===== config.mk =====
export PLATFORM = ihp-sg13g2
export DESIGN_NAME = i2c_target_regs
export DESIGN_NICKNAME = d
export VERILOG_FILES = /design/src/rtl/i2c_pkg.sv /design/src/rtl/i2c_bus_sync.sv /design/src/rtl/i2c_target_regs.sv
export SDC_FILE = /design/constraint.sdc
export NUM_CORES = 1
export LEC_CHECK = 0
export BUFFER_PORTS_ARGS = -buffer_cell sg13g2_buf_2
export CAP_MARGIN = 15
export CORE_MARGIN = 18
export CORE_UTILIZATION = 53
export DETAILED_ROUTE_END_ITERATION = 10
export PLACE_DENSITY = 0.78
export SLEW_MARGIN = 30
export SYNTH_ARGS = -nofsm -noshare
export SYNTH_HDL_FRONTEND = slang
export SYNTH_SLANG_ARGS = --single-unit

===== constraint.sdc =====
create_clock -name clk -period 1.4 [get_ports clk]
set_clock_uncertainty 0.1 [all_clocks]
set_input_delay 0.28 -clock clk [delete_from_list [all_inputs] [get_ports clk]]
set_output_delay 0.28 -clock clk [all_outputs]
set_load 0.05 [all_outputs]

===== src/rtl/i2c_pkg.sv =====
// Shared types and constants for the I2C register target.
// Imported by the bus synchronizer and the target top level.
package i2c_pkg;

  typedef enum logic [2:0] {
    IDLE,
    ADDR,
    ADDR_ACK,
    WR_BYTE,
    WR_ACK,
    RD_BYTE,
    RD_ACK,
    WAIT_STOP
  } i2c_state_t;

  localparam logic [6:0] DEF_TARGET_ADDR = 7'h2A;
  localparam int         MIN_SCL_PHASE   = 4;

endpackage


===== src/rtl/i2c_bus_sync.sv =====
// SCL/SDA synchronizers with edge and START/STOP detection.
// Flops reset high so an idle bus never looks like an edge.
module i2c_bus_sync (
  input  logic clk,
  input  logic rst,
  input  logic i_scl,
  input  logic i_sda,
  output logic o_scl_rise,
  output logic o_scl_fall,
  output logic o_start_det,
  output logic o_stop_det,
  output logic o_sda
);

  logic [1:0] r_scl_sync;
  logic [1:0] r_sda_sync;
  logic       r_scl_d;
  logic       r_sda_d;
  logic       w_scl;
  logic       w_sda;

  always_ff @(posedge clk or posedge rst) begin
    if (rst) begin
      r_scl_sync <= 2'b11;
      r_sda_sync <= 2'b11;
      r_scl_d    <= 1'b1;
      r_sda_d    <= 1'b1;
    end else begin
      r_scl_sync <= {r_scl_sync[0], i_scl};
      r_sda_sync <= {r_sda_sync[0], i_sda};
      r_scl_d    <= r_scl_sync[1];
      r_sda_d    <= r_sda_sync[1];
    end
  end

  assign w_scl = r_scl_sync[1];
  assign w_sda = r_sda_sync[1];

  assign o_scl_rise  = w_scl & ~r_scl_d;
  assign o_scl_fall  = ~w_scl & r_scl_d;
  assign o_start_det = w_scl & r_scl_d & r_sda_d & ~w_sda;
  assign o_stop_det  = w_scl & r_scl_d & ~r_sda_d & w_sda;
  assign o_sda       = w_sda;

endmodule


===== src/rtl/i2c_target_regs.sv =====
// Oversampled I2C target exposing a byte-addressed register port.
// First written byte loads the pointer; later bytes write with auto-increment.
module i2c_target_regs
  import i2c_pkg::*;
#(
  parameter logic [6:0] TARGET_ADDR = DEF_TARGET_ADDR,
  parameter int         PTR_W       = 4
) (
  input  logic             clk,
  input  logic             rst,
  input  logic             scl_in,
  input  logic             sda_in,
  output logic             sda_oe,
  output logic [PTR_W-1:0] reg_addr,
  input  logic [7:0]       reg_rdata,
  output logic             reg_wr_en,
  output logic [7:0]       reg_wdata,
  output logic             busy
);

  localparam logic [PTR_W-1:0] PTR_ONE = 1;

  logic w_rise;
  logic w_fall;
  logic w_start;
  logic w_stop;
  logic w_sda;

  i2c_bus_sync u_sync (
    .clk         (clk),
    .rst         (rst),
    .i_scl       (scl_in),
    .i_sda       (sda_in),
    .o_scl_rise  (w_rise),
    .o_scl_fall  (w_fall),
    .o_start_det (w_start),
    .o_stop_det  (w_stop),
    .o_sda       (w_sda)
  );

  i2c_state_t       r_state, w_state_nxt;
  logic [2:0]       r_cnt, w_cnt_nxt;
  logic             r_full, w_full_nxt;
  logic [7:0]       r_shift, w_shift_nxt;
  logic             r_rw, w_rw_nxt;
  logic             r_first, w_first_nxt;
  logic [PTR_W-1:0] r_ptr, w_ptr_nxt;
  logic             r_inc, w_inc_nxt;
  logic             r_oe, w_oe_nxt;
  logic             r_wr_en, w_wr_en_nxt;
  logic [7:0]       r_wdata, w_wdata_nxt;
  logic             r_busy, w_busy_nxt;
  logic [7:0]       w_byte;

  assign w_byte = {r_shift[6:0], w_sda};

  always_ff @(posedge clk or posedge rst) begin
    if (rst) begin
      r_state <= IDLE;
      r_cnt   <= 3'd7;
      r_full  <= 1'b0;
      r_shift <= 8'h00;
      r_rw    <= 1'b0;
      r_first <= 1'b0;
      r_ptr   <= '0;
      r_inc   <= 1'b0;
      r_oe    <= 1'b0;
      r_wr_en <= 1'b0;
      r_wdata <= 8'h00;
      r_busy  <= 1'b0;
    end else begin
      r_state <= w_state_nxt;
      r_cnt   <= w_cnt_nxt;
      r_full  <= w_full_nxt;
      r_shift <= w_shift_nxt;
      r_rw    <= w_rw_nxt;
      r_first <= w_first_nxt;
      r_ptr   <= w_ptr_nxt;
      r_inc   <= w_inc_nxt;
      r_oe    <= w_oe_nxt;
      r_wr_en <= w_wr_en_nxt;
      r_wdata <= w_wdata_nxt;
      r_busy  <= w_busy_nxt;
    end
  end

  always_comb begin
    w_state_nxt = r_state;
    w_cnt_nxt   = r_cnt;
    w_full_nxt  = r_full;
    w_shift_nxt = r_shift;
    w_rw_nxt    = r_rw;
    w_first_nxt = r_first;
    w_ptr_nxt   = r_inc ? r_ptr + PTR_ONE : r_ptr;
    w_inc_nxt   = 1'b0;
    w_oe_nxt    = r_oe;
    w_wr_en_nxt = 1'b0;
    w_wdata_nxt = r_wdata;
    w_busy_nxt  = r_busy;

    if (w_start) begin
      w_state_nxt = ADDR;
      w_cnt_nxt   = 3'd7;
      w_full_nxt  = 1'b0;
      w_oe_nxt    = 1'b0;
      w_busy_nxt  = 1'b1;
    end else if (w_stop) begin
      w_state_nxt = IDLE;
      w_full_nxt  = 1'b0;
      w_oe_nxt    = 1'b0;
      w_busy_nxt  = 1'b0;
    end else begin
      unique case (r_state)
        IDLE: ;
        ADDR: begin
          if (w_rise) begin
            w_shift_nxt = w_byte;
            if (r_cnt == 3'd0) w_full_nxt = 1'b1;
            else               w_cnt_nxt  = r_cnt - 3'd1;
          end else if (w_fall && r_full) begin
            w_full_nxt = 1'b0;
            if (r_shift[7:1] == TARGET_ADDR) begin
              w_oe_nxt    = 1'b1;
              w_rw_nxt    = r_shift[0];
              w_state_nxt = ADDR_ACK;
            end else begin
              w_state_nxt = WAIT_STOP;
            end
          end
        end
        ADDR_ACK: begin
          if (w_fall) begin
            w_cnt_nxt  = 3'd7;
            w_full_nxt = 1'b0;
            if (r_rw) begin
              w_shift_nxt = reg_rdata;
              w_oe_nxt    = ~reg_rdata[7];
              w_state_nxt = RD_BYTE;
            end else begin
              w_oe_nxt    = 1'b0;
              w_first_nxt = 1'b1;
              w_state_nxt = WR_BYTE;
            end
          end
        end
        WR_BYTE: begin
          if (w_rise) begin
            w_shift_nxt = w_byte;
            if (r_cnt == 3'd0) begin
              w_full_nxt = 1'b1;
              if (r_first) begin
                w_ptr_nxt   = w_byte[PTR_W-1:0];
                w_first_nxt = 1'b0;
              end else begin
                w_wr_en_nxt = 1'b1;
                w_wdata_nxt = w_byte;
                w_inc_nxt   = 1'b1;
              end
            end else begin
              w_cnt_nxt = r_cnt - 3'd1;
            end
          end else if (w_fall && r_full) begin
            w_full_nxt  = 1'b0;
            w_oe_nxt    = 1'b1;
            w_state_nxt = WR_ACK;
          end
        end
        WR_ACK: begin
          if (w_fall) begin
            w_oe_nxt    = 1'b0;
            w_cnt_nxt   = 3'd7;
            w_state_nxt = WR_BYTE;
          end
        end
        RD_BYTE: begin
          if (w_fall) begin
            if (r_cnt == 3'd0) begin
              w_oe_nxt    = 1'b0;
              w_full_nxt  = 1'b0;
              w_ptr_nxt   = r_ptr + PTR_ONE;
              w_state_nxt = RD_ACK;
            end else begin
              w_shift_nxt = {r_shift[6:0], 1'b0};
              w_oe_nxt    = ~r_shift[6];
              w_cnt_nxt   = r_cnt - 3'd1;
            end
          end
        end
        RD_ACK: begin
          // A NACK ends the read at once; an ACK waits for the fall to reload.
          if (w_rise) begin
            if (w_sda) w_state_nxt = WAIT_STOP;
            else       w_full_nxt  = 1'b1;
          end else if (w_fall && r_full) begin
            w_full_nxt  = 1'b0;
            w_shift_nxt = reg_rdata;
            w_oe_nxt    = ~reg_rdata[7];
            w_cnt_nxt   = 3'd7;
            w_state_nxt = RD_BYTE;
          end
        end
        WAIT_STOP: w_oe_nxt = 1'b0;
        default:   w_state_nxt = IDLE;
      endcase
    end
  end

  assign sda_oe    = r_oe;
  assign reg_addr  = r_ptr;
  assign reg_wr_en = r_wr_en;
  assign reg_wdata = r_wdata;
  assign busy      = r_busy;

endmodule


==> results of run 1 <==
==> area by class of cell <==
cell class / instances / area (um^2) / area share [%]
multi-input cells: 169 / 1851 / 40.16
inverters: 14 / 79.83 / 1.732
clock inverters: 2 / 10.89 / 0.2362
flip-flops and latches: 38 / 1871 / 40.59
repair buffers: 73 / 629.6 / 13.66
clock buffers: 14 / 166.9 / 3.622
==> state kept, by name, summed over array words and instances (netlist names) <==
signal	count
busy	1
r_cnt	3
r_state	3
reg_addr	4
r_full	1
reg_wr_en	1
r_first	1
u_sync.r_sda_sync	2
reg_wdata	8
sda_oe	1
r_rw	1
u_sync.r_sda_d	1
r_shift	8
u_sync.r_scl_sync	2
u_sync.r_scl_d	1
==> worst max-delay path by stage <==
stage | end | slack, ns | from
after floorplan | r_shift[1]$_DFFE_PP0P_ | -0.005 | u_sync.r_scl_d$_DFF_PP1_
after global placement | r_cnt[2]$_DFFE_PP1P_ | 0.06 | r_state[1]$_DFFE_PP0P_
after detailed placement | r_cnt[2]$_DFFE_PP1P_ | 0.04 | r_state[1]$_DFFE_PP0P_
after CTS | r_cnt[2]$_DFFE_PP1P_ | 0.02 | r_state[1]$_DFFE_PP0P_
after global routing | r_state[2]$_DFFE_PP0P_ | -0.02 | r_state[0]$_DFFE_PP0P_
final | r_full$_DFFE_PP0P_ | 0.07 | r_state[1]$_DFFE_PP0P_
==> cell families (layout without fill, tap and decap cells) <==
group | count (synthesis) | in the layout | synth area share [%]
buffers and inverters | 24 | 103 | 7.026
and+or+nand+nor | 83 | 83 | 19.30
muxes | 24 | 24 | 11.22
AOI/OAI and AO/OA | 62 | 62 | 15.64
DFF | 38 | 38 | 46.81
==> synthesized netlist by cell type (all sizes together), types with 5 or more instances <==
library cell / n
a21oi: 15
buf: 10
o21ai: 27
dfrbpq: 38
a22oi: 11
nand2b: 8
nand2: 14
nor2: 15
or2: 5
mux2: 24
nor2b: 10
inv: 14
nor3: 7
and2: 5
a21o: 5
==> timing repair <==
item,CTS,global route
resized for setup,0,13
setup buffers,0,7
endpoints found under the setup margin,0,17
==> routing by layer <==
metal / GRT usage, % / part of all wire, % / wire length, um / up-vias
Metal5: 0 / 0 / 0 / -
Metal4: 0.1229 / 6.6 / 493 / 0
Metal3: 10.17 / 42 / 3096 / 89
Metal2: 17.78 / 52 / 3840 / 843
Metal1: - / - / - / 1014
==> power by group through the flow <==
stage	sequential, mW	clock [mW]	combinational [mW]
2_1_floorplan	1.95	0	1.19
3_3_place_gp	1.97	0	1.39
3_5_place_dp	1.97	0	1.41
4_1_cts	1.96	0.548	1.42
5_1_grt	2.00	0.592	1.64
6_report	1.98	0.535	1.50
==> worst register-to-register path: cells and delay by family (launching register included) <==
kind / cells / stage delay, ns
DFF: 1 / 0.24
buffers and inverters: 2 / 0.19
and+or+nand+nor: 1 / 0.13
AOI/OAI and AO/OA: 3 / 0.37
muxes: 1 / 0.17
==> metrics by stage <==
| step | setup WS, ns | utilization, % | hold WS, ns | TNS, ns | total power, mW |
|---|---|---|---|---|---|
| after floorplan | -0.005428 | - | 0.08358 | -0.03800 | 3.133 |
| after global placement | 0.05851 | 60.87 | 0.08782 | 0 | 3.359 |
| after detailed placement | 0.04405 | 60.87 | 0.08603 | 0 | 3.384 |
| after CTS | 0.02073 | 63.36 | 0.04894 | 0 | 3.925 |
| after global routing | -0.02298 | 64.50 | 0.03791 | -0.03636 | 4.234 |
| final | 0.07347 | 64.50 | 0.06335 | 0 | 4.011 |
==> results.cfg, run 1 <==
[worst_setup_path]
required_ns = 1.38
worst_setup_path_end_kind = register
ff2ff_path_depth = 7
cp.depth = 7
r2r-start = r_state[1]$_DFFE_PP0P_
cp_data_arrival_time_ns = 1.31
cp_max_fo = 8
slowest_delay_ns = 0.24
rr_endpoint = r_full$_DFFE_PP0P_
crit_family = compound AO/OA/AOI/OAI gates
path_cells = inv_2, buf_1, o21ai_1, a221oi_1, a21o_1, mux2_1, nor4_1
critPathLaunchType = register
criticalPathCategory = register to register
worst_path_max_delay_cell = dfrbpq_2
r2r_slack_ns = 0.07
crit_buf_inv = 2

[power_and_ir_drop]
power_frac_comb_pct = 37.4
ir_drop_mv = 5.971
pwr-share-clk_pct = 13.3
p_sw_share_pct = 29.65
p_per_area_mw_per_mm2 = 870.3
p_sw_mw = 1.189
internal_power_mw = 2.822
leakage_nw = 184.5
p_seq_share_pct = 49.2

[cells_and_area]
mostFrequentLayoutCell = buf_1
final_cells = 310
nNetsFinal = 317
drive_gt1_share_pct = 21.61
fill_cells = 359
layout_common_cells = 42 x buf_1, 33 x dfrbpq_1, 33 x buf_2
num_antenna_cells = 0
postLayoutCellArea_mm2 = 0.004609
syn_to_final_growth_pct = 15.88

[sta]
tightest_slew_ns = 0.2297
slew_violations = 0
layout_worst_path_cycle_share_pct = 94.75
drv_fanout = 0
hold_viol = 0
slew-limit-headroom_pct = 90.84
fin_crit_ns = 1.327
timing.fmax_mhz = 753.8
setup_viol = 0

[drt]
wire_per_inst_um = 23.97
drc = 0
via_count = 1946
via_per_inst = 6.277
drt-total-wl_um = 7430
drt-pass1-iter-count = 4
first_iter_violations = 161
ant_nets = 0

[worst_hold_path]
hold_class = input port to register
hold_path_end = u_sync.r_scl_sync[0]$_DFF_PP1_
holdPathStages = 2
worstHoldStart = scl_in

[cts]
clockBufferDepth = 2
insertion_delay_ns = 0.22
clk_pin_slew_worst_paths_ns = 0.04
cts_tree = built
numCtsBuffers = 9
numClockSinks = 38
htree_levels = 3
cts_root_buffer = buf_4
cts_hold_buf = 0

[logic_synthesis]
syn-mean-instance-area_um2 = 17.22
synth_top_cell_area_share_pct = 46.81
synth_cells = 231
syn_area_mm2 = 0.003977
synth_cell_types = 31
ys.flop_type = dfrbpq_1
synth_area_leaders = dfrbpq_1 47%, mux2_1 8.2%, o21ai_1 6.2%
ys_ff_latch = 38
ys_warn_count = 1
yosys.area.top_type = dfrbpq_1
synthesis.nets = 243
ys_seq_area_share_pct = 46.81

[place]
place_area_mm2 = 0.004349
gp_congestion = 0.5216
portBuffers = 26
placed_cells = 287
dp_hpwl_um = 5448

[floorplanning]
rows = 22
die-height_um = 122.6
core_mm2 = 0.007145
dieArea_mm2 = 0.01504
pin_count = 27
dieWidth_um = 122.6
taps = 0
initial_core_util_pct = 55.66

[global_route]
grt_max_degree = 9
grt_pass1_wl_um = 11870
grt-ovfl-total = 0
grtUsageTotal_pct = 6.773
grt_pass1_vias = 1905
grt_antenna_before_repair = 0

[job]
maxCapViolCount = 0

[outcome]
status = complete, no violations
No activity file was read; power rests on OpenSTA's default activity.
==> run 2, diff against run 1 <==
Settings changed: ABC_AREA set to 1, CORE_UTILIZATION 53 to 45, PLACE_DENSITY 0.78 to 0.68.
==> run 2 against run 1 <==
Setup slack better by 0.042 ns. Highest routed layer unchanged. Critical endpoint is now r_state[1]$_DFFE_PP0P_. Wire length decreased by 1.4%. Worst hold slack worse by 0.0066 ns.
==> results.cfg, run 2 <==
[global_route]
grt_antenna_before_repair = 0
grt_pass1_vias = 2017
busiest_layer = Metal2
grt-ovfl-total = 0
grt_use_metal3_pct = 9.215
grtUsageTotal_pct = 5.976
use_metal2_pct = 15.30
grt_max_degree = 9
use_metal4_pct = 0.1916
grt_pass1_wl_um = 11520

[sta]
layout_setup_ws_ns = 0.1159
timing.fmax_mhz = 778.7
tightest_slew_ns = 0.2073
hold_viol = 0
slew_violations = 0
layout_worst_path_cycle_share_pct = 91.72
whs_ns = 0.05672
setup_viol = 0
drv_fanout = 0
slew-limit-headroom_pct = 91.73
fin_crit_ns = 1.284

[floorplanning]
dieArea_mm2 = 0.01718
initial_core_util_pct = 47.42
pin_count = 27
core_mm2 = 0.008578
taps = 0
dieWidth_um = 131.1
die-height_um = 131.1
rows = 24

[logic_synthesis]
synth_cell_types = 31
ys_ff_latch = 38
synth_area_leaders = dfrbpq_1 46%, nand2_1 14%, o21ai_1 7.4%
syn_area_mm2 = 0.004068
ys_warn_count = 1
synth.most_common_cell = nand2_1
synth_top_cell_area_share_pct = 45.76
synth_cells = 291
ys_seq_area_share_pct = 45.76
syn-mean-instance-area_um2 = 13.98
synthesis.nets = 303
ys.flop_type = dfrbpq_1
synthTopCellsByCount = 77 x nand2_1, 38 x dfrbpq_1, 33 x o21ai_1, 28 x inv_1, 23 x nor2_1
yosys.area.top_type = dfrbpq_1

[worst_setup_path]
path_cells = inv_1, nor2_1, nand2_2, nand2_2, inv_1, nand2_1, nor2_1, nor2_2, nand2_2, nand2_1, nand2_1
required_ns = 1.41
critPathLaunchType = register
ff2ff_path_depth = 11
cp_max_fo = 7
crit_family = simple AND/OR/NAND/NOR gates
cp_data_arrival_time_ns = 1.30
worst_setup_path_end_kind = register
worst_path_max_delay_cell = dfrbpq_1
r2r_slack_ns = 0.12
crit_buf_inv = 2
r2r-start = u_sync.r_sda_sync[1]$_DFF_PP1_
criticalPathCategory = register to register
slowest_delay_ns = 0.25
rr_endpoint = r_state[1]$_DFFE_PP0P_

[cells_and_area]
drive_gt1_share_pct = 20.85
layout_common_cells = 75 x nand2_1, 35 x dfrbpq_1, 33 x o21ai_1
syn_to_final_growth_pct = 13.07
num_antenna_cells = 0
mostFrequentLayoutCell = nand2_1
nNetsFinal = 367
postLayoutCellArea_mm2 = 0.004600

[drt]
drt-pass1-iter-count = 4
wire_per_inst_um = 20.65
first_iter_violations = 122
dr_wl_metal4_um = 297
drt-total-wl_um = 7329
wl_metal2_um = 3925
metal3_length_um = 3106
via_per_inst = 5.715
drc = 0
ant_nets = 0
via_count = 2029

[cts]
clockBufferDepth = 2
insertion_delay_ns = 0.22
clk_pin_slew_worst_paths_ns = 0.04
htree_levels = 3
numClockSinks = 38
numCtsBuffers = 9
cts_root_buffer = buf_4
cts_tree = built

[worst_hold_path]
hold_class = input port to register
hold_path_end = u_sync.r_sda_sync[0]$_DFF_PP1_
worstHoldStart = sda_in
holdPathStages = 2

[power_and_ir_drop]
p_per_area_mw_per_mm2 = 880.9
leakage_nw = 269.6
ir_drop_mv = 7.920

[place]
portBuffers = 26
dp_slack_ns = 0.005229
dp_hpwl_um = 5693
gp_congestion = 0.4818
place_area_mm2 = 0.004349

[job]
maxCapViolCount = 0

[outcome]
status = complete, no violations
==> run 2: cell types whose count changed in the layout (fill, tap and decap cells not counted), sizes merged, moves of 5 or more <==
cell	delta
inv	+19
mux2	-24
nor2b	-5
nor2	+15
a22oi	-7
buf	-18
and2	-5
o21ai	+6
or2	-5
nand3	+13
nand2	+73
==> run 2: layout make-up <==
cell class              instances  area (um^2)
clock buffers                   9        130.6
clock inverters                 2        10.89
fillers                       506         3979
inverters                      33        203.2
multi-input cells             213         1863
flip-flops and latches         38         1867
repair buffers                 60        524.4
==> run 2: through the flow <==
stage | util [%] | total power [mW] | instances | TNS, ns
detailed placement | 50.70 | 3.476 | 333 | 0
floorplan | - | 3.271 | 291 | 0
global placement | 50.70 | 3.476 | 333 | -0.008253
global route | 53.62 | 4.349 | 355 | -0.002184
CTS | 52.43 | 3.985 | 345 | 0
finish | 53.62 | 4.052 | 355 | 0
==> run 2: logic make-up after synthesis <==
group / share of synthesized area [%]
compound gates: 11.77
xor+xnor: 1.427
buf+inv: 8.609
flops: 45.76
simple gates: 32.43
==> run 2: worst reg2reg max path, stage delays in order (launching register included) <==
cell      delay (ns)
dfrbpq_1        0.25
inv_1           0.10
nor2_1          0.09
nand2_2         0.08
nand2_2         0.08
inv_1           0.08
nand2_1         0.08
nor2_1          0.05
nor2_2          0.10
nand2_2         0.07
nand2_1         0.04
nand2_1         0.04
==> run 2: repair_timing <==
item	in CTS	in global routing
hold buffers	0	0
gates cloned	0	0
resized for setup	0	7
setup buffers	1	10
pin swaps	1	2
endpoints found under the setup margin	2	16
==> run 2: how the worst max path moves through the flow <==
stage / startpoint / endpoint / slack, ns / cells after the start
4_1_cts: u_sync.r_sda_sync[1]$_DFF_PP1_ / r_state[0]$_DFFE_PP0P_ / 0.004 / 11
3_3_place_gp: u_sync.r_sda_sync[1]$_DFF_PP1_ / r_state[1]$_DFFE_PP0P_ / -0.008 / 11
2_1_floorplan: rst / busy$_DFFE_PP0P_ / 0.15 / 1
6_report: u_sync.r_sda_sync[1]$_DFF_PP1_ / r_state[1]$_DFFE_PP0P_ / 0.12 / 11
5_1_grt: u_sync.r_scl_sync[1]$_DFF_PP1_ / r_cnt[1]$_DFFE_PP1P_ / -0.002 / 10
3_5_place_dp: u_sync.r_sda_sync[1]$_DFF_PP1_ / r_state[0]$_DFFE_PP0P_ / 0.005 / 11
==> run 2: power breakdown <==
group | switching (mW) | internal [mW]
combinational | 0.968 | 0.623
clock | 0.242 | 0.240
sequential | 0.160 | 1.82
total | 1.37 | 2.68
==> run 2: metal layers <==
layer   vias to the layer above  share of wire [%]
Metal1                     1097                  -
Metal2                      874                 54
Metal3                       58                 42
Metal4                        0                4.1
Metal5                        -                  0
==> run 3, diff against run 2 <==
Settings changed: ABC_AREA 1 to unset.
==> run 3 against run 2 <==
Sequential share of layout area is 0.83 points lower. Final cell count is 11% lower. Power is 1.7% higher. Register-to-register slack worse by 0.06 ns. Critical path type unchanged. Largest cell class is now multi-input gates. Highest routed layer is now Metal5.
==> results.cfg, run 3 (synthesis gave the netlist of run 1 again) <==
[outcome]
status = complete, no violations

[cells_and_area]
postLayoutCellArea_mm2 = 0.004705
drive_gt1_share_pct = 22.22
post-route-util_pct = 55.41
num_antenna_cells = 0
nNetsFinal = 322
syn_to_final_growth_pct = 18.29
mostFrequentLayoutCell = buf_1
fill_cells = 486
layout_common_cells = 45 x buf_1, 33 x dfrbpq_1, 32 x buf_2

[worst_setup_path]
critPathLaunchType = register
r2r-start = r_state[2]$_DFFE_PP0P_
cp_max_fo = 8
rr_endpoint = r_shift[4]$_DFFE_PP0P_
required_ns = 1.41
r2r_slack_ns = 0.06
ff2ff_path_depth = 7
worst_setup_path_end_kind = register
criticalPathCategory = register to register
cp_data_arrival_time_ns = 1.35

[floorplanning]
core_mm2 = 0.008491
die-height_um = 130.0
dieWidth_um = 130.0
initial_core_util_pct = 46.84
pin_count = 27
taps = 0
dieArea_mm2 = 0.01690
rows = 24

[global_route]
grt_antenna_before_repair = 0
grt_pass1_vias = 1973
grt_max_degree = 9
grt-ovfl-total = 0
grtUsageTotal_pct = 6.160
grt_pass1_wl_um = 11960

[place]
place_area_mm2 = 0.004431
gp_congestion = 0.4794
dp_slack_ns = 0.02267
portBuffers = 26
dp_hpwl_um = 5828

[sta]
setup_viol = 0
rsz0062_at_grt = true
tightest_slew_ns = 0.2702
layout_setup_ws_ns = 0.05813
setup-tns-final_ns = 0
slew-limit-headroom_pct = 89.22
timing.fmax_mhz = 745.2
layout_worst_path_cycle_share_pct = 95.85
drv_fanout = 0
hold_viol = 0
slew_violations = 0
fin_crit_ns = 1.342

[worst_hold_path]
hold_class = input port to register
worstHoldStart = scl_in
holdPathStages = 2
hold_path_end = u_sync.r_scl_sync[0]$_DFF_PP1_

[cts]
htree_levels = 3
clockBufferDepth = 2
numCtsBuffers = 9
cts_root_buffer = buf_4
clk_pin_slew_worst_paths_ns = 0.05
cts_tree = built
numClockSinks = 38
cts_hold_buf = 0
insertion_delay_ns = 0.22

[job]
maxCapViolCount = 0

[power_and_ir_drop]
p_per_area_mw_per_mm2 = 876.2
leakage_nw = 259.5
ir_drop_mv = 7.684
p_total_mw = 4.122

[drt]
drt-total-wl_um = 7466
ant_nets = 0
via_count = 1933
drt-pass1-iter-count = 4
via_per_inst = 6.137
wire_per_inst_um = 23.70
drc = 0
first_iter_violations = 125
[run 3: how the worst max path moves through the flow]
stage / from / cells past startpoint / end / slack (ns)
6_report: r_state[2]$_DFFE_PP0P_ / 7 / r_shift[4]$_DFFE_PP0P_ / 0.06
5_1_grt: u_sync.r_scl_d$_DFF_PP1_ / 8 / r_state[2]$_DFFE_PP0P_ / -0.01
4_1_cts: r_state[0]$_DFFE_PP0P_ / 8 / r_full$_DFFE_PP0P_ / 0.0009
3_5_place_dp: r_state[0]$_DFFE_PP0P_ / 8 / r_full$_DFFE_PP0P_ / 0.02
3_3_place_gp: u_sync.r_scl_sync[1]$_DFF_PP1_ / 6 / reg_addr[3]$_DFF_PP0_ / 0.04
2_1_floorplan: u_sync.r_scl_d$_DFF_PP1_ / 6 / r_shift[1]$_DFFE_PP0P_ / -0.005
[run 3: repair_timing]
item                                    in CTS  in global routing
setup buffers                                0                  6
gates resized for setup                      0                 13
endpoints found under the setup margin       0                 26
[run 3: cell type report]
cell class                      instances  area (um^2)  area share (%)
Clock inverter                          2        10.89          0.2314
Inverter                               14        79.83           1.697
Multi-Input combinational cell        169         1872           39.80
Clock buffer                           14        166.9           3.548
Sequential cell                        38         1871           39.76
Timing Repair Buffer                   78        704.0           14.96
[run 3: metrics by stage]
step / hold slack [ns] / std cells
after floorplan: 0.08358 / 231
after global placement: 0.08766 / 293
after detailed placement: 0.08676 / 293
after CTS: 0.05308 / 309
after global routing: 0.03706 / 315
final: 0.06038 / 315
[run 3: report_power, final]
group	total (mW)	internal, mW	switching [mW]
sequential	1.94	1.81	0.138
clock	0.535	0.280	0.255
combinational	1.64	0.824	0.818
[run 3: critical path, cell delays in order, from the launching register on]
cell	delay, ns
dfrbpq_2	0.20
buf_1	0.16
nor2_1	0.08
a21oi_1	0.08
a22oi_1	0.10
nor4_2	0.22
buf_8	0.14
mux2_1	0.16
[run 3: routing by layer]
layer   part of all wire, %  GRT usage, %  wire length, um
Metal2                   54         15.58             4001
Metal3                   44         9.649             3273
Metal4                  2.2        0.1934              166
Metal5                 0.32             0               24
